## src/rtl/mem_req_initiator.sv

```systemverilog
// mem_req_initiator: takes one load/store/pass-through op from the execute
// stage and runs a req/gnt + rvalid handshake to a data memory.
// It returns the writeback value with a one-cycle result_vld pulse.
// A watchdog aborts any memory wait that runs past TIMEOUT.
//
// Handshake semantics:
//   Execute side: an op is taken on a rising edge only when the block is IDLE
//   and op_valid=1. stall is the back-pressure signal, and it is high while
//   busy or while a load/store is being presented. Inputs seen while busy are
//   ignored.
//   Memory request: mem_req is the valid signal and mem_gnt is the ready signal.
//   The request transfers on a rising edge when both are high. mem_we,
//   mem_addr and mem_wdata are held stable while mem_req=1.
//   Memory response: mem_rvalid is a one-cycle qualifier for mem_rdata. It is
//   used only after the read has been granted, or in the same cycle as the
//   grant. At any other time it is dropped.
module mem_req_initiator #(
  parameter int DW      = 16,
  parameter int AW      = 16,
  parameter int TIMEOUT = 15
) (
  input  logic          clk,
  input  logic          rst_n,
  input  logic          op_valid,
  input  logic [DW-1:0] alu_in,
  input  logic [DW-1:0] wd,
  input  logic          we,
  input  logic          mr,
  output logic          stall,
  output logic [DW-1:0] result,
  output logic          result_vld,
  output logic          err,
  output logic          mem_req,
  output logic          mem_we,
  output logic [AW-1:0] mem_addr,
  output logic [DW-1:0] mem_wdata,
  input  logic          mem_gnt,
  input  logic          mem_rvalid,
  input  logic [DW-1:0] mem_rdata,
  output logic [1:0]    dbg_state
);

  localparam int TW = 8;

  typedef enum logic [1:0] {
    S_IDLE = 2'd0,
    S_REQ  = 2'd1,
    S_WAIT = 2'd2
  } state_t;

  state_t          r_state;
  state_t          w_state_nxt;
  logic [TW-1:0]   r_timer;
  logic [TW-1:0]   w_timer_nxt;
  logic            r_mem_req;
  logic            w_mem_req_nxt;
  logic            r_mem_we;
  logic            w_mem_we_nxt;
  logic [AW-1:0]   r_mem_addr;
  logic [AW-1:0]   w_mem_addr_nxt;
  logic [DW-1:0]   r_mem_wdata;
  logic [DW-1:0]   w_mem_wdata_nxt;
  logic [DW-1:0]   r_result;
  logic [DW-1:0]   w_result_nxt;
  logic            r_result_vld;
  logic            w_result_vld_nxt;
  logic            r_err;
  logic            w_err_nxt;
  logic            w_expired;
  logic            w_mem_op;

  // The watchdog fires on the busy cycle where the timer has reached TIMEOUT.
  assign w_expired = (r_timer == TW'(TIMEOUT));
  assign w_mem_op  = op_valid & (we | mr);

  // State register
  always_ff @(posedge clk or negedge rst_n) begin
    if (!rst_n) begin
      r_state <= S_IDLE;
    end else begin
      r_state <= w_state_nxt;
    end
  end

  // Next state and next register values.
  // Completions are tested before expiry, so a completion wins a tie.
  always_comb begin
    w_state_nxt      = r_state;
    w_timer_nxt      = r_timer;
    w_mem_req_nxt    = r_mem_req;
    w_mem_we_nxt     = r_mem_we;
    w_mem_addr_nxt   = r_mem_addr;
    w_mem_wdata_nxt  = r_mem_wdata;
    w_result_nxt     = r_result;
    w_result_vld_nxt = 1'b0;
    w_err_nxt        = 1'b0;
    case (r_state)
      S_IDLE: begin
        if (op_valid) begin
          if (we | mr) begin
            // A store has priority when both we and mr are set.
            w_mem_addr_nxt  = alu_in[AW-1:0];
            w_mem_wdata_nxt = wd;
            w_mem_we_nxt    = we;
            w_mem_req_nxt   = 1'b1;
            w_timer_nxt     = '0;
            w_state_nxt     = S_REQ;
          end else begin
            w_result_nxt     = alu_in;
            w_result_vld_nxt = 1'b1;
          end
        end
      end
      S_REQ: begin
        w_timer_nxt = r_timer + 1'b1;
        if (mem_gnt && r_mem_we) begin
          w_mem_req_nxt    = 1'b0;
          w_result_nxt     = DW'(r_mem_addr);
          w_result_vld_nxt = 1'b1;
          w_state_nxt      = S_IDLE;
        end else if (mem_gnt && mem_rvalid) begin
          w_mem_req_nxt    = 1'b0;
          w_result_nxt     = mem_rdata;
          w_result_vld_nxt = 1'b1;
          w_state_nxt      = S_IDLE;
        end else if (w_expired) begin
          w_mem_req_nxt    = 1'b0;
          w_result_nxt     = {DW{1'b1}};
          w_result_vld_nxt = 1'b1;
          w_err_nxt        = 1'b1;
          w_state_nxt      = S_IDLE;
        end else if (mem_gnt) begin
          w_mem_req_nxt = 1'b0;
          w_state_nxt   = S_WAIT;
        end
      end
      S_WAIT: begin
        w_timer_nxt = r_timer + 1'b1;
        if (mem_rvalid) begin
          w_result_nxt     = mem_rdata;
          w_result_vld_nxt = 1'b1;
          w_state_nxt      = S_IDLE;
        end else if (w_expired) begin
          w_result_nxt     = {DW{1'b1}};
          w_result_vld_nxt = 1'b1;
          w_err_nxt        = 1'b1;
          w_state_nxt      = S_IDLE;
        end
      end
      default: begin
        w_mem_req_nxt = 1'b0;
        w_state_nxt   = S_IDLE;
      end
    endcase
  end

  // Datapath and handshake registers
  always_ff @(posedge clk or negedge rst_n) begin
    if (!rst_n) begin
      r_timer      <= '0;
      r_mem_req    <= 1'b0;
      r_mem_we     <= 1'b0;
      r_mem_addr   <= '0;
      r_mem_wdata  <= '0;
      r_result     <= '0;
      r_result_vld <= 1'b0;
      r_err        <= 1'b0;
    end else begin
      r_timer      <= w_timer_nxt;
      r_mem_req    <= w_mem_req_nxt;
      r_mem_we     <= w_mem_we_nxt;
      r_mem_addr   <= w_mem_addr_nxt;
      r_mem_wdata  <= w_mem_wdata_nxt;
      r_result     <= w_result_nxt;
      r_result_vld <= w_result_vld_nxt;
      r_err        <= w_err_nxt;
    end
  end

  assign stall      = (r_state != S_IDLE) | w_mem_op;
  assign result     = r_result;
  assign result_vld = r_result_vld;
  assign err        = r_err;
  assign mem_req    = r_mem_req;
  assign mem_we     = r_mem_we;
  assign mem_addr   = r_mem_addr;
  assign mem_wdata  = r_mem_wdata;
  assign dbg_state  = r_state;

endmodule

```

## config.mk

```make
export PLATFORM = ihp-sg13g2
export DESIGN_NAME = mem_req_initiator
export DESIGN_NICKNAME = d
export VERILOG_FILES = /design/src/rtl/mem_req_initiator.sv
export SDC_FILE = /design/constraint.sdc
export NUM_CORES = 1
export LEC_CHECK = 0
export BUFFER_PORTS_ARGS = -buffer_cell sg13g2_buf_4
export CAP_MARGIN = 20
export CELL_PAD_IN_SITES_DETAIL_PLACEMENT = 1
export CELL_PAD_IN_SITES_GLOBAL_PLACEMENT = 2
export CORE_ASPECT_RATIO = 1.2
export CORE_MARGIN = 25
export CORE_UTILIZATION = 37
export CTS_BUF_LIST = sg13g2_buf_4 sg13g2_buf_8 sg13g2_buf_16
export DETAILED_ROUTE_END_ITERATION = 10
export PLACE_DENSITY = 0.95
export RECOVER_POWER = 50
export SYNTH_ARGS = -nofsm -noshare
export SYNTH_HDL_FRONTEND = slang
export SYNTH_SLANG_ARGS = --single-unit
```

## constraint.sdc

```tcl
create_clock -name clk -period 2.6 [get_ports clk]
set_clock_uncertainty 0.05 [all_clocks]
set_input_delay 0.26 -clock clk [delete_from_list [all_inputs] [get_ports clk]]
set_output_delay 0.26 -clock clk [all_outputs]
set_load 0.03 [all_outputs]
```

* Yosys cells after proc, flatten, opt, wreduce, memory -nomap -nowiden *
Cells that the tools add are included.

cells by class
  bitwise logic cells = 4
  muxes and demuxes = 37
  add/subtract/negate cells = 1
  eq/ne operators = 8
  reduce and logical (&&, ||, !) cells = 12

operator list
  kind                                                              number
  16-bit 2-to-1 mux                                                 6
  16-bit one-hot mux with 3 select lines                            1
  2-bit 2-to-1 mux                                                  8
  8-bit 2-to-1 mux                                                  2
  8-bit one-hot mux with 2 select lines                             1
  1-bit 2-to-1 mux                                                  15
  3-bit AND reduction                                               3
  8-bit by 1-bit adder with 8-bit output (second input constant)    1
  8-bit by 4-bit == test with 1-bit output (second input constant)  1
  4-bit AND reduction                                               2
  2-bit inequality test (second input constant)                     3
  1-bit one-hot mux with 3 select lines                             2
  2-bit one-hot mux with 3 select lines                             1
  5-bit inequality test (second input constant)                     1
  2-bit nonzero test                                                2
  3-bit inequality test (second input constant)                     1
  3-bit nonzero test                                                1
  2-bit by 1-bit == test with 1-bit output (second input constant)  1
  2-bit == test (second input constant)                             1
  1-bit logical AND                                                 2
  2-bit zero test                                                   1
  1-bit bitwise OR                                                  2
  1-bit one-hot mux with 2 select lines                             1
  2-bit OR reduction                                                1
  2 further kinds                                                   2

storage, ports and cells
  input bits = 55
  logic and storage cells = 71
  bits in registers = 62
  output and inout port bits = 55

* Longest topological paths before layout *
Gate-level depths: netlist of run 1.

  depth in word-level cells = 5
  gate-level depth with buffers = 7
  depth with buffers taken out = 5

* Worst setup path before layout of run 1 *
OpenSTA, ideal clock, no wires.

  path type = flip-flop to flip-flop
  start = register r_state[1] (netlist: dbg_state[1])
  end = register r_result[2] (netlist: result[2])
  path buffers = 1
  data arrival time = 0.984 ns
  data required time = 2.412 ns
  path slack = 1.428 ns
  stages on the path, launching flop included = 7
  clock period less this slack = 1.172 ns
  path through = dfrbpq_1 > nor2b_1 > a21o_1 > buf_2 > a221oi_1 > nor2b_1 > a221oi_1

between the ends
  cells in the longest elaborated chain, start to end = 3
  elaborated cells on any way between the ends = 8

RTL lines
  what                                                                          line  source
  start: declaration                                                            51    state_t r_state;
  start signal: assignment                                                      81    r_state <= w_state_nxt;
  2-bit == test, or another cell as far along                                   97    case (r_state)
  3-bit nonzero test (no line) / 2-bit inequality test (equally long branches)  --
  3-bit AND reduction (no line)                                                 --
  end signal: assignment                                                        174   r_result <= w_result_nxt;
  end: declaration                                                              63    logic [DW-1:0] r_result;

Parallel ways exist; a longest one is shown, timed or not.
A chain may end at the register's enable or synchronous reset.

* Worst setup path in the final report of run 1 *
  start = register r_state[1] (netlist: dbg_state[1])
  end = output stall

between the ends
  cells in the longest elaborated chain, start to end = 2

RTL lines
  what                line  source
  2-bit nonzero test  180   assign stall = (r_state != S_IDLE) | w_mem_op;
  1-bit bitwise OR    180
  end: declaration    29    output logic stall,

No other way between the ends.

==> results.md, run 1 <==
- Status: finished with violations
- Failing checks: fanout limit
- TritonRoute pass-1 iters: 4
- GRT Util Overall: 0.0822
- Leak: roughly 0.47 uW
- Post-synthesis xor/xnor area fraction: 0.0142
- Num CTS Buffers: 17
- Syn nets: ~400
- Vias in the first global route: ~3500
- Row count: 36
- CP required: ~2.3 ns
- Simple-gate share of the synthesized area: 0.248
- Post-synth top area cell: dfrbpq_1
- Max layer used: Metal5
- Die area: approximately 32000 um^2
- CP endpoint kind: primary output
- Number of diodes: 0
- H-tree depth: 4
- Largest net degree at the start of global routing: 17
- CTS root buf: buf_4
- Synth cell types: 32
- Largest family of logic cells by synthesized area: simple AND/OR/NAND/NOR gates
- Crit Path Category: flop to primary output
- Synthesized area: 6130 um^2
- Layout cell share with drive strength beyond 1: 0.171
- Crit path DAT: about 1.4 ns
- Synth top area cells: dfrbpq_1 50%, mux2_1 8.9%, o21ai_1 5.8%, nand4_1 3.9%, nand2_1 3.7%
- Share of the clock period used by the worst path: 0.673
- Number of routed nets with antenna violations: 0
- Via Count: 3464
- Worst slew pin tran: 0.426 ns
- DRC: 0
- Core Box Area: ~16000 um^2
- TritonCTS clock tree: done
- Syn Inst Count: between 300 and 400
- # port buffers: approximately 110
- Initial antenna violation count: 1
- Core Util, Final: 0.546
- Tapcells: 0
- Setup TNS: 0 ns
- First DRT Iteration DRCs: 249
- Clk Latency, worst-skew pair: about 0.46 ns
- Ys flop type: dfrbpq_1
- Global-route wire length before repair: between 20000 and 30000 um
- Yosys top cell area share: 0.496
- Period minus WS final: between 1.5 and 2 ns
- Synthesis Warnings: 1
- Fin. Hold Viols: 0
- Relative slew slack: 0.830
- Final HPWL DP: between 10000 and 15000 um
- CTS Buffer Depth: 2
- Initial Util: 0.386
- DR WL Metal3: approximately 7100 um
- Vias per Instance: roughly 6.6
- CP max FO: 8
- Avg Cell Area, Syn: approximately 17 um^2
- Sequential share of the synthesized area: 0.496
- Max_cap viols: 0
- Die width: 167 um
- CTS sink cnt: 62
- Routability Congestion: between 0.5 and 0.6
- Pwr per Cell Area: roughly 520 nW/um^2
- IO Count: 110
- Post-Route Hold Slack: between 0.05 and 0.06 ns
- Final setup margin: 0.851 ns
- Metal4 wire length: roughly 1200 um
- GR Overflow Total: 0
- CTS clk-pin slew, worst paths: around 0.03 ns
- Die height: 191 um
- Avg WL per Cell: between 30 and 40 um
- Startpoint Class: flop
- Max-fanout violation count: 1
- Max Fclk: approximately 570 MHz
- Yosys reg bits: 62
- Mux cell area share after synthesis: 0.0921
- Hold Crit Class: input port to flop
- RSZ-0062 raised after global routing: no
- Final wirelength: about 19000 um
- Place WS: approximately 0.90 ns
- Area delta synth->final: 41.4%
- Pins Over Slew Limit: 0
- Setup Fix Bufs, Post-CTS: 0
- VDD IR max: between 10 and 15 mV
- Final nets: 582
- Post-synthesis compound-gate area fraction: 0.0947
- Metal2 Routed Length: between 10000 and 15000 um
- Final setup viols: 0
==> path summary, 6_finish.rpt <==
path | slack [ns] | start | end | cells after the start
min | 0.06 | mem_gnt | dbg_state[0] | 3
max reg2reg | 0.86 | dbg_state[1] | mem_wdata[4] | 5
max | 0.85 | dbg_state[1] | stall | 4
max in group asynchronous | 1.28 | rst_n | mem_wdata[9] | 5
min reg2reg | 0.24 | result[12] | result[12] | 2
min in group asynchronous | 0.44 | rst_n | result[9] | 2
==> repair_timing <==
item                                    in CTS  in global routing
hold buffers                                34                  0
endpoints found under the setup margin       0                  0
endpoints found under the hold margin       38                  0
gates resized for setup                      0                  0
==> stage by stage <==
step | cells | power, uW | instance area, um^2
floorplan | 352 | 2650 | 6130
global placement | 474 | 3230 | 7680
detailed placement | 474 | 3280 | 7680
CTS | 527 | 4630 | 8980
global route | 527 | 4660 | 8670
finish | 527 | 4470 | 8670
==> synthesized netlist by cell type (all sizes together), types with 10 or more instances <==
| master | number |
|---|---|
| and3 | 10 |
| nor2 | 28 |
| nand4 | 22 |
| mux2 | 31 |
| nand2 | 33 |
| dfrbpq | 62 |
| buf | 19 |
| inv | 13 |
| o21ai | 39 |
| nand3 | 15 |
| nor2b | 15 |
==> flip-flops by register name, summed over array words and instances, names as in the netlist <==
name / flops
mem_addr: 16
mem_wdata: 16
mem_req: 1
result: 16
err: 1
result_vld: 1
dbg_state: 2
mem_we: 1
r_timer: 8
==> report_power, final <==
group | switching (uW) | total [uW] | internal [uW]
sequential | 168 | 1900 | 1730
clock | 366 | 1310 | 943
combinational | 761 | 1260 | 502
==> critical path: stages, from the launching register on <==
cell and delay (ns):
dfrbpq_1 0.25, nor2_1 0.25, buf_1 0.26, nand2_1 0.10, buf_4 0.11
==> layout by cell type, fill, tap and decap left out, drive strengths merged, types with 2 or more instances in the layout <==
cell type	Yosys	layout
a21o	4	4
a21oi	9	9
a221oi	2	2
a22oi	6	6
and2	4	4
and3	10	10
and4	5	5
buf	19	158
dfrbpq	62	62
dlygate4sd3	0	34
inv	13	15
mux2	31	31
nand2	33	33
nand2b	9	9
nand3	15	15
nand3b	3	3
nand4	22	22
nor2	28	28
nor2b	15	15
nor3	7	7
o21ai	39	39
or3	8	8
xor2	5	5
==> metal layers <==
| metal | vias to the layer above | GRT usage |
|---|---|---|
| Metal1 | 1652 | - |
| Metal5 | - | 0 |
| Metal3 | 158 | 0.109 |
| Metal2 | 1652 | 0.230 |
| Metal4 | 2 | 0.00591 |
==> final cells by class <==
type | instances | area [um^2]
inverter | 13 | 70.8
multi-input combinational | 258 | 2750
timing repair buffer | 175 | 2050
clock inverter | 2 | 10.9
fill | 1025 | 7210
clock buffer | 17 | 740
sequential | 62 | 3040
==> cell families (layout without fill, tap and decap cells) <==
logic type | count (synthesis) | count (layout)
AO/OA/AOI/OAI | 60 | 60
XOR/XNOR | 6 | 6
buffers and inverters | 32 | 207
flip-flops | 62 | 62
multiplexers | 31 | 31
AND/OR/NAND/NOR | 161 | 161
(Power assumes the default switching activity.)
==> inputs of run 2 (changes only) <==
--- a/config.mk
+++ b/config.mk
@@ -11,10 +11,10 @@
 export CELL_PAD_IN_SITES_GLOBAL_PLACEMENT = 2
 export CORE_ASPECT_RATIO = 1.2
 export CORE_MARGIN = 25
-export CORE_UTILIZATION = 37
+export CORE_UTILIZATION = 31
 export CTS_BUF_LIST = sg13g2_buf_4 sg13g2_buf_8 sg13g2_buf_16
 export DETAILED_ROUTE_END_ITERATION = 10
-export PLACE_DENSITY = 0.95
+export PLACE_DENSITY = 0.88
 export RECOVER_POWER = 50
 export SYNTH_ARGS = -nofsm -noshare
 export SYNTH_HDL_FRONTEND = slang
==> constraint.sdc (replaced) <==
create_clock -name clk -period 1.5 [get_ports clk]
set_clock_uncertainty 0.05 [all_clocks]
set_input_delay 0.15 -clock clk [delete_from_list [all_inputs] [get_ports clk]]
set_output_delay 0.15 -clock clk [all_outputs]
set_load 0.03 [all_outputs]
==> run 2 against run 1 <==
The flow still finishes with violations (fanout limit); non-clock buffer count is 5 higher; cell area fell by 0.29%; routed wire length is 2.4% lower; via count down 3.7%; largest power group unchanged.
==> results.md, run 2 (synthesized netlist as in run 1, its figures left out) <==
- CP required: 1.61 ns
- Sw frac: 0.289
- Metal4 wire length: approximately 660 um
- R2R depth: 6
- P_sw: around 2200 uW
- Setup TNS: 0 ns
- Crit Reg-Reg Startpoint: dbg_state[0]
- Final wirelength: ~19000 um
- Most frequent cells in the layout: 86 x buf_1, 62 x dfrbpq_1, 58 x buf_4, 39 x o21ai_1
- Via Count: 3337
- TritonCTS clock tree: done
- CTS sink cnt: 62
- Tapcells: 0
- Failing checks: fanout limit
- GRT Util Overall: 0.0717
- Share of the clock period used by the worst path: 0.930
- Buf/Inv on CP: 1
- Avg WL per Cell: around 36 um
- Worst slew pin tran: between 0.2 and 0.3 ns
- Worst hold start: alu_in[12]
- IO Count: 110
- VDD IR max: 5.94 mV
- Fin. Hold Viols: 0
- Leak: between 0.6 and 0.7 uW
- Core Box Area: 19300 um^2
- Initial antenna violation count: 0
- CTS root buf: buf_8
- CTS Buffer Depth: 2
- Relative slew slack: 0.882
- Final HPWL DP: 14400 um
- Clk Latency, worst-skew pair: just under 0.3 ns
- Area delta synth->final: 41.0%
- TritonRoute pass-1 iters: 4
- Row count: 40
- Number of routed nets with antenna violations: 0
- Period minus WS final: 1.39 ns
- Largest net degree at the start of global routing: 17
- Global-route wire length before repair: 28100 um
- Delay-heaviest family, CP: simple AND/OR/NAND/NOR gates
- Max_cap viols: 0
- DR WL Metal3: slightly below 7000 um
- GR Overflow Total: 0
- Max-fanout violation count: 1
- Routability Congestion: between 0.5 and 0.6
- Vias per Instance: about 6.3
- Status: finished with violations
- RSZ-0062 raised after global routing: no
- Slowest cell delay on critical path: ~0.24 ns
- Crit path DAT: around 1.5 ns
- First DRT Iteration DRCs: around 120
- Hold Crit Depth: 2
- Combinational Power Share: 0.278
- Vias in the first global route: about 3500
- Metal2 Routed Length: 11300 um
- WP depth: 6
- Final nets: ~600
- Initial Util: 0.317
- Most common cell after layout, fill and taps aside: buf_1
- Die area: 36400 um^2
- DRC: 0
- Pwr per Cell Area: about 900 nW/um^2
- Hold Crit Class: input port to flop
- Worst path slowest cell: dfrbpq_1
- Num CTS Buffers: 17
- CP endpoint kind: flop
- Clk pwr share: 0.290
- Overall power: ~7600 uW
- Crit Path Category: flop to flop
- Layout cell share with drive strength beyond 1: 0.164
- Die height: 204 um
- CTS clk-pin slew, worst paths: 0.03 ns
- Max Fclk: around 700 MHz
- Internal power: 5420 uW
- Final setup viols: 0
- Number of diodes: 0
- Pins Over Slew Limit: 0
- Startpoint Class: flop
- CP max FO: 8
- Reg power frac: 0.431
- # port buffers: approximately 110
- Worst Setup SP: dbg_state[0]
- H-tree depth: 4
- Die width: 178 um
- CP Cell Sequence: buf_2 > nand2b_2 > a21oi_1 > nand4_1 > nand3b_1 > o21ai_1
==> run 2: changes by cell type in the layout (fill, tap and decap cells not counted) <==
cell	change
dlygate4sd3_1	-3
buf_2	+4
buf_1	+11
buf_4	-8
buf_8	+1
==> run 2: worst reg2reg max path: stages, from the launching register on <==
cell and delay, ns:
dfrbpq_1 0.24, buf_2 0.16, nand2b_2 0.19, a21oi_1 0.21
nand4_1 0.24, nand3b_1 0.12, o21ai_1 0.07
==> run 2: path summary, 6_finish.rpt <==
check                           slack [ns]           end
worst max register to register        0.11    r_timer[7]
max in group asynchronous             0.35  mem_wdata[4]
worst max-delay path                  0.11    r_timer[7]
min in group asynchronous             0.48  mem_addr[11]
worst min-delay path                  0.02  mem_addr[12]
worst min register to register        0.23    result[15]
==> run 2: cell type report <==
| class | count | area (um^2) |
|---|---|---|
| flip-flops and latches | 62 | 3040 |
| clock buffers | 17 | 749 |
| clock inverters | 2 | 10.9 |
| multi-input cells | 258 | 2750 |
| inverters | 13 | 70.8 |
| repair buffers | 180 | 2020 |
| fillers | 1334 | 10700 |
==> run 2: power groups by stage <==
stage	sequential (uW)	combinational [uW]	clock (uW)
6_report	3290	2120	2210
5_1_grt	3350	2300	2320
3_5_place_dp	3330	2390	0
2_1_floorplan	3710	894	0
3_3_place_gp	3310	2340	0
4_1_cts	3320	2450	2230
==> run 2: repair_timing <==
| item | 4_1_cts | 5_1_grt |
|---|---|---|
| setup endpoints to repair | 0 | 1 |
| hold buffers | 27 | 4 |
| hold endpoints to repair | 27 | 7 |
| setup buffers | 0 | 0 |
| resized for setup | 0 | 1 |
==> run 2: routing by layer <==
metal	share of wire	global-route usage	vias up
Metal1	-	-	1659
Metal2	0.60	0.208	1597
Metal3	0.36	0.0917	78
Metal4	0.035	0	3
Metal5	0.0018	0	-
==> run 2: per-stage QoR <==
stage	cell area (um^2)	util	setup slack [ns]	cells	hold WS [ns]
2_1_floorplan	6130	-	0.328	352	0.196
3_3_place_gp	7750	0.402	0.206	482	0.228
3_5_place_dp	7750	0.402	0.122	482	0.230
4_1_cts	8950	0.464	0.126	528	0.000750
5_1_grt	8640	0.448	0.00654	532	0.00180
6_report	8640	0.448	0.105	532	0.0239
==> inputs of run 3 (changes only) <==
--- a/config.mk
+++ b/config.mk
@@ -5,16 +5,17 @@
 export SDC_FILE = /design/constraint.sdc
 export NUM_CORES = 1
 export LEC_CHECK = 0
+export ABC_AREA = 1
 export BUFFER_PORTS_ARGS = -buffer_cell sg13g2_buf_4
 export CAP_MARGIN = 20
 export CELL_PAD_IN_SITES_DETAIL_PLACEMENT = 1
 export CELL_PAD_IN_SITES_GLOBAL_PLACEMENT = 2
 export CORE_ASPECT_RATIO = 1.2
 export CORE_MARGIN = 25
-export CORE_UTILIZATION = 31
+export CORE_UTILIZATION = 29
 export CTS_BUF_LIST = sg13g2_buf_4 sg13g2_buf_8 sg13g2_buf_16
 export DETAILED_ROUTE_END_ITERATION = 10
-export PLACE_DENSITY = 0.88
+export PLACE_DENSITY = 0.87
 export RECOVER_POWER = 50
 export SYNTH_ARGS = -nofsm -noshare
 export SYNTH_HDL_FRONTEND = slang
==> run 3 against run 2 <==
Combinational power rose by 47%; area after synthesis shrank 5.7%; non-clock buffer count is 10 lower; largest power group unchanged; the run still ends with fanout limit unresolved; critical path type unchanged; largest cell class unchanged; core utilization is 1.6 points lower.
==> results.md, run 3 <==
- Synth top area cells: dfrbpq_1 53%, nand2_1 10%, mux2_1 9.4%, a21oi_1 5.3%, inv_1 4.1%
- Crit Path Category: flop to flop
- CP Cell Sequence: inv_1 > nor2_2 > inv_1 > nor2_1 > inv_2 > nand2_1 > nand2_2 > nand3_1 > nand2_1 > nand2_1
- Post-synth top area cell: dfrbpq_1
- Fin. Hold Viols: 0
- CTS root buf: buf_8
- CTS Buffer Depth: 2
- Number of diodes: 0
- Post-Route Hold Slack: around 0.015 ns
- Die area: around 37000 um^2
- Count leader, synth: nand2_1
- Hold Crit Depth: 3
- Largest net degree at the start of global routing: 17
- RSZ-0062 raised after global routing: no
- Yosys reg bits: slightly above 60
- DRC: 0
- Die height: between 200 and 250 um
- Worst slew pin tran: 0.340 ns
- Tapcells: 0
- Avg Cell Area, Syn: 15.6 um^2
- Most frequent cells in the layout: 84 x buf_1, 81 x nand2_1, 62 x dfrbpq_1, 55 x buf_4, 45 x inv_1
- Commonest cells in the netlist: 81 x nand2_1, 62 x dfrbpq_1, 44 x inv_1
- Global-route wire length before repair: 25200 um
- H-tree depth: 4
- First DRT Iteration DRCs: 107
- CP endpoint kind: flop
- Max Fclk: 750 MHz
- R2R depth: 10
- Placed Area: ~7500 um^2
- Layout cell share with drive strength beyond 1: 0.155
- Yosys top cell area share: 0.525
- TritonRoute pass-1 iters: 4
- Synthesized area: between 5000 and 6000 um^2
- Via Count: 3081
- Most common cell after layout, fill and taps aside: buf_1
- TritonCTS clock tree: done
- Area delta synth->final: 44.7%
- Final nets: about 600
- Startpoint Class: flop
- Final setup viols: 0
- Num CTS Buffers: 17
- CTS sink cnt: between 60 and 70
- Synth cell types: 20
- Vias in the first global route: ~3300
- Number of routed nets with antenna violations: 0
- CP required: roughly 1.6 ns
- Pins Over Slew Limit: 0
- Place WS: between 0.1 and 0.15 ns
- Max_cap viols: 0
- Vias per Instance: about 5.6
- Relative slew slack: 0.864
- Crit path DAT: around 1.5 ns
- Fillers: between 1000 and 1500
- Max-fanout violation count: 1
- GR Overflow Total: 0
- IO Count: 110
- Final setup margin: between 0.15 and 0.2 ns
- Worst path slowest cell: dfrbpq_1
- Final Cell Area: 8360 um^2
- Row count: 40
- Final wirelength: around 17000 um
- Hold Crit Class: input port to flop
- Avg WL per Cell: ~31 um
- Routability Congestion: between 0.5 and 0.6
- Slowest cell delay on critical path: approximately 0.20 ns
- Core Box Area: about 19000 um^2
- VDD IR max: about 12 mV
- Sequential share of the synthesized area: 0.525
- Pwr per Cell Area: 1070 nW/um^2
- Cell count after placement: 502
- Syn Inst Count: between 300 and 400
- # port buffers: roughly 110
- Final HPWL DP: 13300 um
- Initial Util: 0.298
- Setup TNS: 0 ns
- Share of the clock period used by the worst path: 0.889
- Period minus WS final: approximately 1.3 ns
- Failing checks: fanout limit
- CP max FO: 7
- Non-Filler Instances: ~550
- Leak: roughly 0.70 uW
- Status: finished with violations
- Synthesis Warnings: 1
- Initial antenna violation count: 0
- Most common cell on crit path: nand2_1
- Syn nets: 426
- Ys flop type: dfrbpq_1
- CTS clk-pin slew, worst paths: about 0.030 ns
- GRT Util Overall: 0.0635
- Die width: 179 um
- Clk Latency, worst-skew pair: roughly 0.29 ns
-- run 3: repair_timing --
item / CTS / global route
setup endpoints to repair: 0 / 4
setup buffers: 0 / 0
gates resized for setup: 0 / 1
hold buffers: 24 / 4
hold endpoints to repair: 24 / 4
-- run 3: cell type report --
type                            count  area (um^2)  share of cell area
Sequential cell                    62         3040               0.363
Clock buffer                       17          749              0.0896
Multi-Input combinational cell    253         2410               0.288
Timing Repair Buffer              170         1910               0.228
Clock inverter                      2         10.9             0.00130
Inverter                           45          249              0.0297
-- run 3: worst paths after layout --
path,to,slack (ns),start
worst max-delay path,result[10],0.17,dbg_state[1]
worst min-delay path,mem_addr[2],0.01,alu_in[2]
worst max register to register,result[10],0.17,dbg_state[1]
worst min register to register,r_timer[7],0.24,r_timer[7]
max in group asynchronous,mem_req,0.50,rst_n
min in group asynchronous,mem_wdata[9],0.37,rst_n
-- run 3: routing by layer --
layer | track usage | vias to the layer above | wire, um
Metal5 | 0 | - | 0
Metal4 | 0 | 0 | 126
Metal3 | 0.0947 | 25 | 7130
Metal2 | 0.166 | 1436 | 9690
Metal1 | - | 1620 | -
-- run 3: worst max-delay path, delay by kind of cell, from the launching register on --
| kind | cells | cell delay [ns] |
|---|---|---|
| buf+inv | 3 | 0.32 |
| flops | 1 | 0.20 |
| simple gates | 7 | 0.65 |
-- run 3: kinds of logic (layout without fill, tap and decap cells) --
| kind of cell | after synthesis | count (layout) | synth area share |
|---|---|---|---|
| AND/OR/NAND/NOR | 161 | 161 | 0.224 |
| AO/OA/AOI/OAI | 62 | 62 | 0.0988 |
| flip-flops | 62 | 62 | 0.525 |
| buffers and inverters | 56 | 234 | 0.0578 |
| multiplexers | 30 | 30 | 0.0942 |
-- run 3: power breakdown --
| part | total, uW | internal (uW) | switching (uW) |
|---|---|---|---|
| logic | 3110 | 1120 | 1980 |
| clock network | 2210 | 1600 | 615 |
| registers | 3640 | 3300 | 348 |
| total | 8960 | 6020 | 2940 |
-- run 3: metrics by stage --
step / utilization / total power, uW
after floorplan: - / 5600
after global placement: 0.389 / 7110
after detailed placement: 0.389 / 7190
after CTS: 0.449 / 9490
after global routing: 0.432 / 9430
final: 0.432 / 8960
